[config.mk]
export PLATFORM = ihp-sg13g2
export DESIGN_NAME = if_id_pipe_stage
export DESIGN_NICKNAME = d
export VERILOG_FILES = /design/src/rtl/mips_pkg.sv /design/src/rtl/pipe_skid_buf.sv /design/src/rtl/if_id_pipe_stage.sv
export SDC_FILE = /design/constraint.sdc
export NUM_CORES = 1
export LEC_CHECK = 0
export ABC_AREA = 1
export BUFFER_PORTS_ARGS = -buffer_cell sg13g2_buf_2
export CAP_MARGIN = 40
export CELL_PAD_IN_SITES_DETAIL_PLACEMENT = 2
export CELL_PAD_IN_SITES_GLOBAL_PLACEMENT = 2
export CORE_UTILIZATION = 36
export CTS_BUF_LIST = sg13g2_buf_16
export CTS_CLUSTER_DIAMETER = 30
export DETAILED_ROUTE_END_ITERATION = 16
export PLACE_DENSITY_LB_ADDON = 0.2
export SLEW_MARGIN = 20
export SYNTH_ARGS = -nofsm -noshare
export SYNTH_HDL_FRONTEND = slang
export SYNTH_HIERARCHICAL = 1
export SYNTH_SLANG_ARGS = --single-unit
[constraint.sdc]
create_clock -name clk -period 4.09 [get_ports clk]
set_clock_uncertainty 0.2 [all_clocks]
set_input_delay 0.409 -clock clk [delete_from_list [all_inputs] [get_ports clk]]
set_output_delay 0.409 -clock clk [all_outputs]
set_load 0.005 [all_outputs]
[src/rtl/mips_pkg.sv]
// Shared MIPS instruction-format definitions: field positions, default NOP and a field-view struct.
package mips_pkg;

    localparam int unsigned OP_MSB    = 31;
    localparam int unsigned OP_LSB    = 26;
    localparam int unsigned RS_MSB    = 25;
    localparam int unsigned RS_LSB    = 21;
    localparam int unsigned RT_MSB    = 20;
    localparam int unsigned RT_LSB    = 16;
    localparam int unsigned RD_MSB    = 15;
    localparam int unsigned RD_LSB    = 11;
    localparam int unsigned SHAMT_MSB = 10;
    localparam int unsigned SHAMT_LSB = 6;
    localparam int unsigned FUNCT_MSB = 5;
    localparam int unsigned FUNCT_LSB = 0;
    localparam int unsigned IMM_MSB   = 15;
    localparam int unsigned IMM_LSB   = 0;
    localparam int unsigned ADDR_MSB  = 25;
    localparam int unsigned ADDR_LSB  = 0;

    // sll r0,r0,0
    localparam logic [31:0] NOP_WORD_DFLT = 32'h0000_0000;

    typedef struct packed {
        logic [5:0] opcode;
        logic [4:0] rs;
        logic [4:0] rt;
        logic [4:0] rd;
        logic [4:0] shamt;
        logic [5:0] funct;
    } instr_fields_t;

    function automatic instr_fields_t decode_fields(input logic [31:0] instr);
        instr_fields_t f;
        f.opcode = instr[OP_MSB:OP_LSB];
        f.rs     = instr[RS_MSB:RS_LSB];
        f.rt     = instr[RT_MSB:RT_LSB];
        f.rd     = instr[RD_MSB:RD_LSB];
        f.shamt  = instr[SHAMT_MSB:SHAMT_LSB];
        f.funct  = instr[FUNCT_MSB:FUNCT_LSB];
        return f;
    endfunction

endpackage

[src/rtl/pipe_skid_buf.sv]
// Generic valid/ready register slice with a one-entry skid; in_ready is registered
// so no combinational path exists from out_ready back to the producer.
module pipe_skid_buf #(
    parameter int unsigned       WIDTH     = 64,
    parameter logic [WIDTH-1:0]  IDLE_DATA = '0
) (
    input  logic             clk,
    input  logic             reset,
    input  logic             flush,
    input  logic             in_valid,
    output logic             in_ready,
    input  logic [WIDTH-1:0] in_data,
    output logic             out_valid,
    input  logic             out_ready,
    output logic [WIDTH-1:0] out_data
);

    logic             main_valid_q, main_valid_d;
    logic [WIDTH-1:0] main_data_q,  main_data_d;
    logic             skid_valid_q, skid_valid_d;
    logic [WIDTH-1:0] skid_data_q,  skid_data_d;

    logic accept_c;
    logic deliver_c;

    assign accept_c  = in_valid && !skid_valid_q;
    assign deliver_c = main_valid_q && out_ready;

    always_comb begin
        main_valid_d = main_valid_q;
        main_data_d  = main_data_q;
        skid_valid_d = skid_valid_q;
        skid_data_d  = skid_data_q;

        if (flush) begin
            main_valid_d = 1'b0;
            main_data_d  = IDLE_DATA;
            skid_valid_d = 1'b0;
        end else if (!main_valid_q || deliver_c) begin
            // Skid is only ever full while main is full, so it drains first.
            if (skid_valid_q) begin
                main_valid_d = 1'b1;
                main_data_d  = skid_data_q;
                skid_valid_d = 1'b0;
            end else if (accept_c) begin
                main_valid_d = 1'b1;
                main_data_d  = in_data;
            end else begin
                main_valid_d = 1'b0;
                main_data_d  = IDLE_DATA;
            end
        end else if (accept_c) begin
            skid_valid_d = 1'b1;
            skid_data_d  = in_data;
        end
    end

    always_ff @(posedge clk) begin
        if (reset) begin
            main_valid_q <= 1'b0;
            main_data_q  <= IDLE_DATA;
            skid_valid_q <= 1'b0;
            skid_data_q  <= '0;
        end else begin
            main_valid_q <= main_valid_d;
            main_data_q  <= main_data_d;
            skid_valid_q <= skid_valid_d;
            skid_data_q  <= skid_data_d;
        end
    end

    assign in_ready  = !skid_valid_q;
    assign out_valid = main_valid_q;
    assign out_data  = main_data_q;

endmodule

[src/rtl/if_id_pipe_stage.sv]
// IF/ID pipeline register: flow-controlled skid slice, flush bubble insertion,
// instruction field decode and saturating stall/flush event counters.
module if_id_pipe_stage
    import mips_pkg::*;
#(
    parameter int unsigned        INSTR_W  = 32,
    parameter int unsigned        PC_W     = 32,
    parameter logic [INSTR_W-1:0] NOP_WORD = INSTR_W'(NOP_WORD_DFLT),
    parameter int unsigned        CNT_W    = 16
) (
    input  logic               clk,
    input  logic               reset,
    input  logic               in_valid,
    output logic               in_ready,
    input  logic [INSTR_W-1:0] in_instr,
    input  logic [PC_W-1:0]    in_pc,
    input  logic               flush,
    output logic               out_valid,
    input  logic               out_ready,
    output logic [INSTR_W-1:0] out_instr,
    output logic [PC_W-1:0]    out_pc,
    output logic [5:0]         out_opcode,
    output logic [4:0]         out_rs,
    output logic [4:0]         out_rt,
    output logic [4:0]         out_rd,
    output logic [4:0]         out_shamt,
    output logic [5:0]         out_funct,
    output logic [15:0]        out_imm16,
    output logic [25:0]        out_addr26,
    output logic [CNT_W-1:0]   stall_cnt,
    output logic [CNT_W-1:0]   flush_cnt
);

    localparam int unsigned BEAT_W = INSTR_W + PC_W;

    logic [BEAT_W-1:0] out_beat;
    logic [31:0]       instr32;
    instr_fields_t     fields;

    pipe_skid_buf #(
        .WIDTH     (BEAT_W),
        .IDLE_DATA ({NOP_WORD, PC_W'(0)})
    ) u_skid (
        .clk       (clk),
        .reset     (reset),
        .flush     (flush),
        .in_valid  (in_valid),
        .in_ready  (in_ready),
        .in_data   ({in_instr, in_pc}),
        .out_valid (out_valid),
        .out_ready (out_ready),
        .out_data  (out_beat)
    );

    assign out_instr = out_beat[BEAT_W-1:PC_W];
    assign out_pc    = out_beat[PC_W-1:0];

    // Field slices follow the held word, which is already NOP_WORD when idle.
    assign instr32    = 32'(out_instr);
    assign fields     = decode_fields(instr32);
    assign out_opcode = fields.opcode;
    assign out_rs     = fields.rs;
    assign out_rt     = fields.rt;
    assign out_rd     = fields.rd;
    assign out_shamt  = fields.shamt;
    assign out_funct  = fields.funct;
    assign out_imm16  = instr32[IMM_MSB:IMM_LSB];
    assign out_addr26 = instr32[ADDR_MSB:ADDR_LSB];

    logic [CNT_W-1:0] stall_cnt_q, stall_cnt_d;
    logic [CNT_W-1:0] flush_cnt_q, flush_cnt_d;

    always_comb begin
        stall_cnt_d = stall_cnt_q;
        flush_cnt_d = flush_cnt_q;
        if (out_valid && !out_ready && !flush && (stall_cnt_q != '1)) begin
            stall_cnt_d = stall_cnt_q + CNT_W'(1);
        end
        if (flush && (flush_cnt_q != '1)) begin
            flush_cnt_d = flush_cnt_q + CNT_W'(1);
        end
    end

    always_ff @(posedge clk) begin
        if (reset) begin
            stall_cnt_q <= '0;
            flush_cnt_q <= '0;
        end else begin
            stall_cnt_q <= stall_cnt_d;
            flush_cnt_q <= flush_cnt_d;
        end
    end

    assign stall_cnt = stall_cnt_q;
    assign flush_cnt = flush_cnt_q;

endmodule

# After elaboration in Yosys (flattened, before gate mapping)
# Index checks and enable logic that the tools add are counted.
[totals]
regBits = 162
input_bits = 69
out_inout_bits = 172
wordCells = 30
[classes]
addsub = 2
n_eq_ne = 2
n_mux = 4
n_bitwise = 2
n_reduce_logical = 14
[op_table]
columns = ["cell", "count"]
rows = [
  ["64-bit 2-to-1 mux", 2],
  ["16-bit by 1-bit adder with 16-bit output (second input constant)", 2],
  ["16-bit inequality test (second input constant)", 2],
  ["1-bit logical AND", 6],
  ["1-bit logical NOT", 4],
  ["3-bit AND reduction", 1],
  ["3-bit OR reduction", 1],
  ["1-bit 2-to-1 mux", 2],
  ["1-bit inverter", 2],
  ["2-bit OR reduction", 1],
  ["1-bit logical OR", 1],
]

# Longest topological paths before layout
# Gate-level depths: netlist of the first run.
[depth]
depth_word = 4
ltp_mapped = 15

# Hierarchy
# The synthesis of the first run kept the hierarchy.
[modules_own_cells]
columns = ["module", "instances", "cells_per_inst", "area_per_inst_um2"]
rows = [
  ["pipe_skid_buf", 1, 846, 12196.4],
  ["if_id_pipe_stage", 1, 301, 4004.3],
]

# Worst setup path before layout of the first run
# OpenSTA, ideal clock, no wires.
[synth_path]
path_type = "reg2reg"
start = "register stall_cnt_q[0], in the netlist stall_cnt[0]"
end = "register stall_cnt_q[9], in the netlist stall_cnt[9]"
setup_time_ns = 0.118
t_arrival_ns = 1.548
t_required_ns = 3.772
path_slack_ns = 2.224
stages_incl_launch_ff = 13
n_path_buf = 1
cell_sequence = "dfrbpq_1 > nand2_2 > nor3_2 > nand4_1 > nor3_2 > nand4_1 > nor3_2 > nand3_1 > buf_4 > nand2_2 > inv_8 > nor2_2 > nor2_2"
[synth_via]
elab_chain_len = 2
elab_cells_between_ends = 3
[synth_rtl]
columns = ["element", "line_no", "rtl"]
rows = [
  ["start: declaration", "if_id_pipe_stage.sv:70", "logic [CNT_W-1:0] stall_cnt_q, stall_cnt_d;"],
  ["start signal: assignment", "if_id_pipe_stage.sv:89", "stall_cnt_q <= stall_cnt_d;"],
  ["branches (longest 2 deep; another with 16-bit by 1-bit adder with 16-bit output)", "-", ""],
]
# Parallel ways; which one is timed is not known.
# A chain may end at the register's enable or synchronous reset.

# Final worst setup path of the first run
[layout_path]
start = "register stall_cnt_q[1], in the netlist stall_cnt[1]"
end = "register stall_cnt_q[5], in the netlist stall_cnt[5]"
# The elaborated chain is that of the path after synthesis.

==> run_results.csv, run 1 <==
group,metric,value,unit
global_route,grt_max_degree,17,
pwr,clkPwrFrac,49.5,%
die,tapCellCount,0,
job,maxCapViolations,0,
layout,layout_commonest_cell,"buf_2",
outcome,status,"finished with violations",
setup_path,crit_fanout,8,
global_route,grt_pass1_vias,8959,
drt,wl_metal3,17700,um
clocking,postCtsResizedCells,0,
setup_path,r2r_cells,12,
pwr,peakVddDrop,6260,uV
timing,finalSetupViolations,0,
global_route,track_usage,8.72,%
die,ios,241,
pwr,swShare,16.5,%
placed_design,place_congestion,0.515,
drt,drt-initial-drc-count,322,
global_route,antenna_found_initial,0,
timing,tns,0,ps
outcome,violations,"max-fanout violations",
global_route,overflow,0,
yosys,syn-instance-count,1147,
timing,rsz0062_at_grt,"false",
timing,finalHoldViolCount,0,
yosys,synth_warnings,4,
min_path,hold_path.class,"in2reg",
pwr,powerDensity,227,nW/um2
placed_design,port_buffers,240,
layout,nets,1621,
clocking,numCtsBuffers,49,
timing,max_slew_margin,79.4,%
setup_path,crit_required,4060,ps
setup_path,critPathLaunchType,"flip-flop",
layout,synthToLayoutAreaGrowth,30.6,%
layout,post-route-util,48.1,%
pwr,power,0.00481,W
timing,fin_crit,2570,ps
layout,drive_gt1_share,21.6,%
clocking,clk_latency,290,ps
setup_path,crit_path_start,"stall_cnt[1]",
drt,post-route-drc-count,0,
pwr,seq_power_share,45.9,%
die,start_util,36.8,%
min_path,worst_hold_path.num_cells,3,
pwr,p_switching,0.000792,W
timing,drv_fanout,1,
pwr,leakage,1510,nW
drt,drt.antenna.violating_nets,0,
die,num_rows,55,
drt,metal2_length,22200,um
drt,first_pass_iters,6,
yosys,synth_seq_cells,162,
clocking,cts_setup_buffers,0,
min_path,hp-start,"in_pc[6]",
setup_path,worst_setup_path_end_kind,"flip-flop",
die,die_h,247,um
setup_path,cp.arrival,2540,ps
timing,worst_slew_pin_slew,517,ps
clocking,cts_buffer_depth,3,
drt,routed_wl,40000,um
clocking,clk_pin_slew,20,ps
placed_design,detailed_place_hpwl,31000,um
yosys,seq_area_frac_synth,49.0,%
yosys,yosysUniqueCellTypes,27,
clocking,tritoncts,"built",
layout,layout_common_cells,"buf_2 (240), nand2_1 (170), dfrbpq_1 (162), tiehi (162), inv_1 (137)",
clocking,cts_root_buf,"buf_16",
clocking,ctsHoldBuffers,0,
setup_path,r2r_start,"stall_cnt[1]",
pwr,p_comb_share,4.6,%
timing,drv_slew,0,
timing,min_period_over_period,62.9,%
yosys,avgSynthCellArea,14.1,um2
drt,dr_wl_metal4,103,um
pwr,p_int,0.00401,W
drt,wl_per_cell,25.7,um
die,fp.dieArea,61100,um2
drt,topRoutingLayerUsed,"Metal4",
setup_path,criticalPathCategory,"reg2reg",
layout,n_antenna_cell,0,
drt,vias_per_cell,5.07,
clocking,cts.htree.levels,5,
layout,fill_cells,2970,
timing,max_freq,0.389,GHz
die,coreArea,44000,um2
clocking,cts.sinks,162,
yosys,syn-cell-area,16200,um2
drt,route.vias.total,7876,
die,die_x,247,um
global_route,grt_pass1_wl,62700,um
sequential cells by signal, indices dropped and copies added (netlist names):
name                 count
u_skid/out_valid         1
stall_cnt               16
flush_cnt               16
u_skid/skid_data_q      64
u_skid/out_data         64
u_skid/skid_valid_q      1
area by class of cell:
cell class | count | area (um2) | share of cell area, %
Inverter | 138 | 767 | 3.63
Clock inverter | 2 | 10.9 | 0.0515
Clock buffer | 49 | 2220 | 10.5
Multi-Input combinational cell | 698 | 6130 | 29.0
Timing Repair Buffer | 341 | 2910 | 13.8
Sequential cell | 162 | 7940 | 37.5
Tie cell | 162 | 1180 | 5.56
power by group through the flow:
stage | Combinational, W | Clock, W | Sequential (W)
3_5_place_dp | 0.000219 | 0 | 0.00222
6_report | 0.000221 | 0.00238 | 0.00221
2_1_floorplan | 0.000133 | 0 | 0.00222
3_3_place_gp | 0.000215 | 0 | 0.00222
5_1_grt | 0.000253 | 0.00248 | 0.00221
4_1_cts | 0.000222 | 0.00241 | 0.00221
cells by family (layout without fill, tap and decap cells):
| group | count (synthesis) | in the layout | synth area share, % |
|---|---|---|---|
| AO/OA/AOI/OAI | 201 | 201 | 11.4 |
| XOR/XNOR | 22 | 22 | 1.97 |
| other | 2 | 162 | 0.0896 |
| AND/OR/NAND/NOR | 475 | 475 | 24.5 |
| flip-flops | 162 | 162 | 49.0 |
| buffers and inverters | 285 | 530 | 13.1 |
synthesized netlist by cell type (all sizes together):
library cell | n | share of area (%)
a21oi | 83 | 4.8
a22oi | 1 | 0.067
buf | 147 | 8.3
dfrbpq | 162 | 49
inv | 138 | 4.7
nand2 | 182 | 8.4
nand2b | 17 | 0.95
nand3 | 96 | 5.4
nand4 | 2 | 0.13
nor2 | 101 | 5.0
nor2b | 67 | 3.8
nor3 | 9 | 0.77
nor4 | 1 | 0.067
o21ai | 117 | 6.6
tiehi | 2 | 0.090
xnor2 | 17 | 1.5
xor2 | 5 | 0.45
metal layers:
metal,vias to the layer above,global-route usage (%)
Metal4,0,0
Metal2,3545,21.9
Metal3,22,13.8
Metal5,-,0
Metal1,4309,-
critical path: stages (launching register included):
cell and delay, ps:
dfrbpq_1 230, nand2_2 100, nor3_2 140, nand4_1 230, nor3_2 190, nand4_1 250, nor3_2 180, nand3_1 320
nand2_2 190, inv_8 50, buf_1 210, nor2_2 100, nor2_2 50
metrics by stage:
| stage | cell area, um2 | cells | setup slack [ps] | hold slack [ps] |
|---|---|---|---|---|
| after floorplan | 17400 | 1307 | 2220 | 94.8 |
| after global placement | 18900 | 1501 | 1700 | 110 |
| after detailed placement | 18900 | 1501 | 1530 | 116 |
| after CTS | 21200 | 1552 | 1520 | 74.7 |
| after global routing | 21200 | 1552 | 1280 | 66.5 |
| final | 21200 | 1552 | 1520 | 112 |
path summary, 6_finish.rpt:
kind                             end  slack, ps
setup / recovery        stall_cnt[5]       1520
hold / removal    u_skid/out_data[6]        110
setup reg to reg        stall_cnt[5]       1520
hold reg to reg        flush_cnt[11]        120
Power figures use the tool's default switching activity.
==> run 2: changes to the inputs <==
--- a/config.mk
+++ b/config.mk
@@ -10,7 +10,7 @@
 export CAP_MARGIN = 40
 export CELL_PAD_IN_SITES_DETAIL_PLACEMENT = 2
 export CELL_PAD_IN_SITES_GLOBAL_PLACEMENT = 2
-export CORE_UTILIZATION = 36
+export CORE_UTILIZATION = 34
 export CTS_BUF_LIST = sg13g2_buf_16
 export CTS_CLUSTER_DIAMETER = 30
 export DETAILED_ROUTE_END_ITERATION = 16
==> constraint.sdc (replaced) <==
create_clock -name clk -period 2.7 [get_ports clk]
set_clock_uncertainty 0.2 [all_clocks]
set_input_delay 0.27 -clock clk [delete_from_list [all_inputs] [get_ports clk]]
set_output_delay 0.27 -clock clk [all_outputs]
set_load 0.005 [all_outputs]
==> run 2 against run 1 <==
  * The run still ends with max-fanout violations unresolved
  * Hold slack lost 97 ps
  * Critical path depth is the same
  * Worst setup slack lost 1200 ps
  * Clock power grew 52%
  * Critical endpoint is now stall_cnt[3]
  * Largest power group unchanged
  * Highest routed layer unchanged
==> run_results.csv, run 2 (synthesized netlist as in run 1, its figures left out) <==
group,metric,value,unit
setup_path,criticalPathCategory,"reg2reg",
layout,fill_cells,3114,
pwr,powerDensity,331,nW/um2
drt,vias_per_cell,4.99,
timing,hold_ws,14.9,ps
pwr,clkPwrFrac,49.2,%
drt,wl_per_cell,25.4,um
setup_path,r2r_start,"stall_cnt[0]",
setup_path,critPathLaunchType,"flip-flop",
pwr,swShare,16.6,%
clocking,postCtsResizedCells,0,
drt,post-route-drc-count,0,
clocking,cts_setup_buffers,0,
setup_path,cp.arrival,2390,ps
drt,metal2_length,22700,um
global_route,track_usage,8.46,%
setup_path,crit_required,2660,ps
min_path,hold_path.class,"in2reg",
pwr,p_comb_share,5.3,%
clocking,ctsHoldBuffers,60,
clocking,clk_pin_slew,20,ps
drt,first_pass_iters,4,
min_path,min_to,"u_skid/out_data[52]",
placed_design,port_buffers,240,
global_route,antenna_found_initial,0,
clocking,clk_latency,290,ps
die,start_util,34.5,%
timing,fin_crit,2430,ps
placed_design,detailed_place_hpwl,31100,um
layout,design_area,22200,um2
timing,drv_slew,0,
timing,drv_fanout,1,
clocking,cts_root_buf,"buf_16",
setup_path,worst_setup_path_end_kind,"flip-flop",
placed_design,place_area,19000,um2
layout,drive_gt1_share,20.9,%
pwr,seq_power_share,45.5,%
clocking,cts.htree.levels,5,
timing,min_period_over_period,90.0,%
clocking,cts.sinks,162,
job,maxCapViolations,0,
drt,drt.antenna.violating_nets,0,
die,fp.dieArea,64200,um2
timing,finalHoldViolCount,0,
layout,finalNonFillerCells,1617,
timing,tns,0,ps
drt,wl_metal3,18200,um
pwr,peakVddDrop,11900,uV
clocking,numCtsBuffers,49,
die,die_x,253,um
global_route,grt_pass1_wl,64000,um
timing,worst_slew_pin_slew,359,ps
clocking,cts_buffer_depth,3,
global_route,overflow,0,
global_route,grt_max_degree,17,
outcome,violations,"max-fanout violations",
layout,synthToLayoutAreaGrowth,36.9,%
timing,max_freq,0.411,GHz
placed_design,placed_cells,1506,
timing,max_slew_margin,85.7,%
die,ios,241,
die,coreArea,47000,um2
layout,nets,1686,
layout,n_antenna_cell,0,
pwr,leakage,1660,nW
setup_path,r2r_cells,12,
pwr,p_int,0.00613,W
setup_path,crit_fanout,8,
setup_path,reg2reg_to,"stall_cnt[3]",
setup_path,reg2reg_slack,270,ps
die,die_h,253,um
drt,drt-initial-drc-count,263,
clocking,tritoncts,"built",
die,tapCellCount,0,
placed_design,place_congestion,0.551,
layout,layout_common_cells,"buf_2 (243), nand2_1 (170), dfrbpq_1 (162), tiehi (162), inv_1 (137)",
layout,post-route-util,47.2,%
min_path,hp-start,"in_instr[20]",
layout,layout_commonest_cell,"buf_2",
min_path,worst_hold_path.num_cells,3,
drt,dr_wl_metal4,131,um
drt,route.vias.total,8062,
die,num_rows,57,
global_route,grt_pass1_vias,9144,
outcome,status,"finished with violations",
pwr,p_switching,0.00122,W
timing,finalSetupViolations,0,
drt,routed_wl,41000,um
timing,rsz0062_at_grt,"false",
## run 2: cell count changes in the layout (fill, tap and decap cells not counted), sizes merged
cell and delta:
buf +5, dlygate4sd3 +60
## run 2: worst max path at each step
stage / cells past startpoint / end / from
after global routing: 12 / stall_cnt[3] / stall_cnt[0]
after CTS: 12 / stall_cnt[3] / stall_cnt[0]
after floorplan: 12 / stall_cnt[9] / stall_cnt[0]
final: 12 / stall_cnt[3] / stall_cnt[0]
after detailed placement: 12 / stall_cnt[3] / stall_cnt[0]
after global placement: 12 / stall_cnt[0] / stall_cnt[0]
## run 2: final cells by class
cell class | instances | area, um2 | area share [%]
Sequential cell | 162 | 7940 | 35.8
Multi-Input combinational cell | 698 | 6130 | 27.6
Timing Repair Buffer | 406 | 3930 | 17.7
Clock buffer | 49 | 2220 | 10.0
Tie cell | 162 | 1180 | 5.30
Inverter | 138 | 767 | 3.46
Clock inverter | 2 | 10.9 | 0.0491
## run 2: worst max-delay path, stage by stage (launching register included)
cell,delay [ps]
dfrbpq_1,240
nand2_2,100
nor3_2,150
nand4_1,250
nor3_2,200
nand4_1,260
nor3_2,180
nand3_1,170
buf_1,170
buf_1,190
nand3_1,70
nand2_1,70
nor2_1,60
## run 2: metrics by stage
| step | worst slack [ps] | power, W |
|---|---|---|
| after floorplan | 834 | 0.00356 |
| after global placement | 451 | 0.00370 |
| after detailed placement | 292 | 0.00370 |
| after CTS | 277 | 0.00741 |
| after global routing | 98.2 | 0.00757 |
| final | 270 | 0.00735 |
## run 2: per-layer routing
layer	share of wire, %	GRT usage, %	up-vias
Metal1	-	-	4444
Metal2	55	21.0	3587
Metal5	0	0	-
Metal4	0.32	0	0
Metal3	44	13.6	31
## run 2: power groups by stage
| stage | sequential, W | clock, W | combinational, W |
|---|---|---|---|
| after detailed placement | 0.00337 | 0 | 0.000334 |
| after global routing | 0.00335 | 0.00378 | 0.000443 |
| after CTS | 0.00334 | 0.00367 | 0.000393 |
| after floorplan | 0.00336 | 0 | 0.000202 |
| after global placement | 0.00337 | 0 | 0.000329 |
| final | 0.00334 | 0.00361 | 0.000393 |
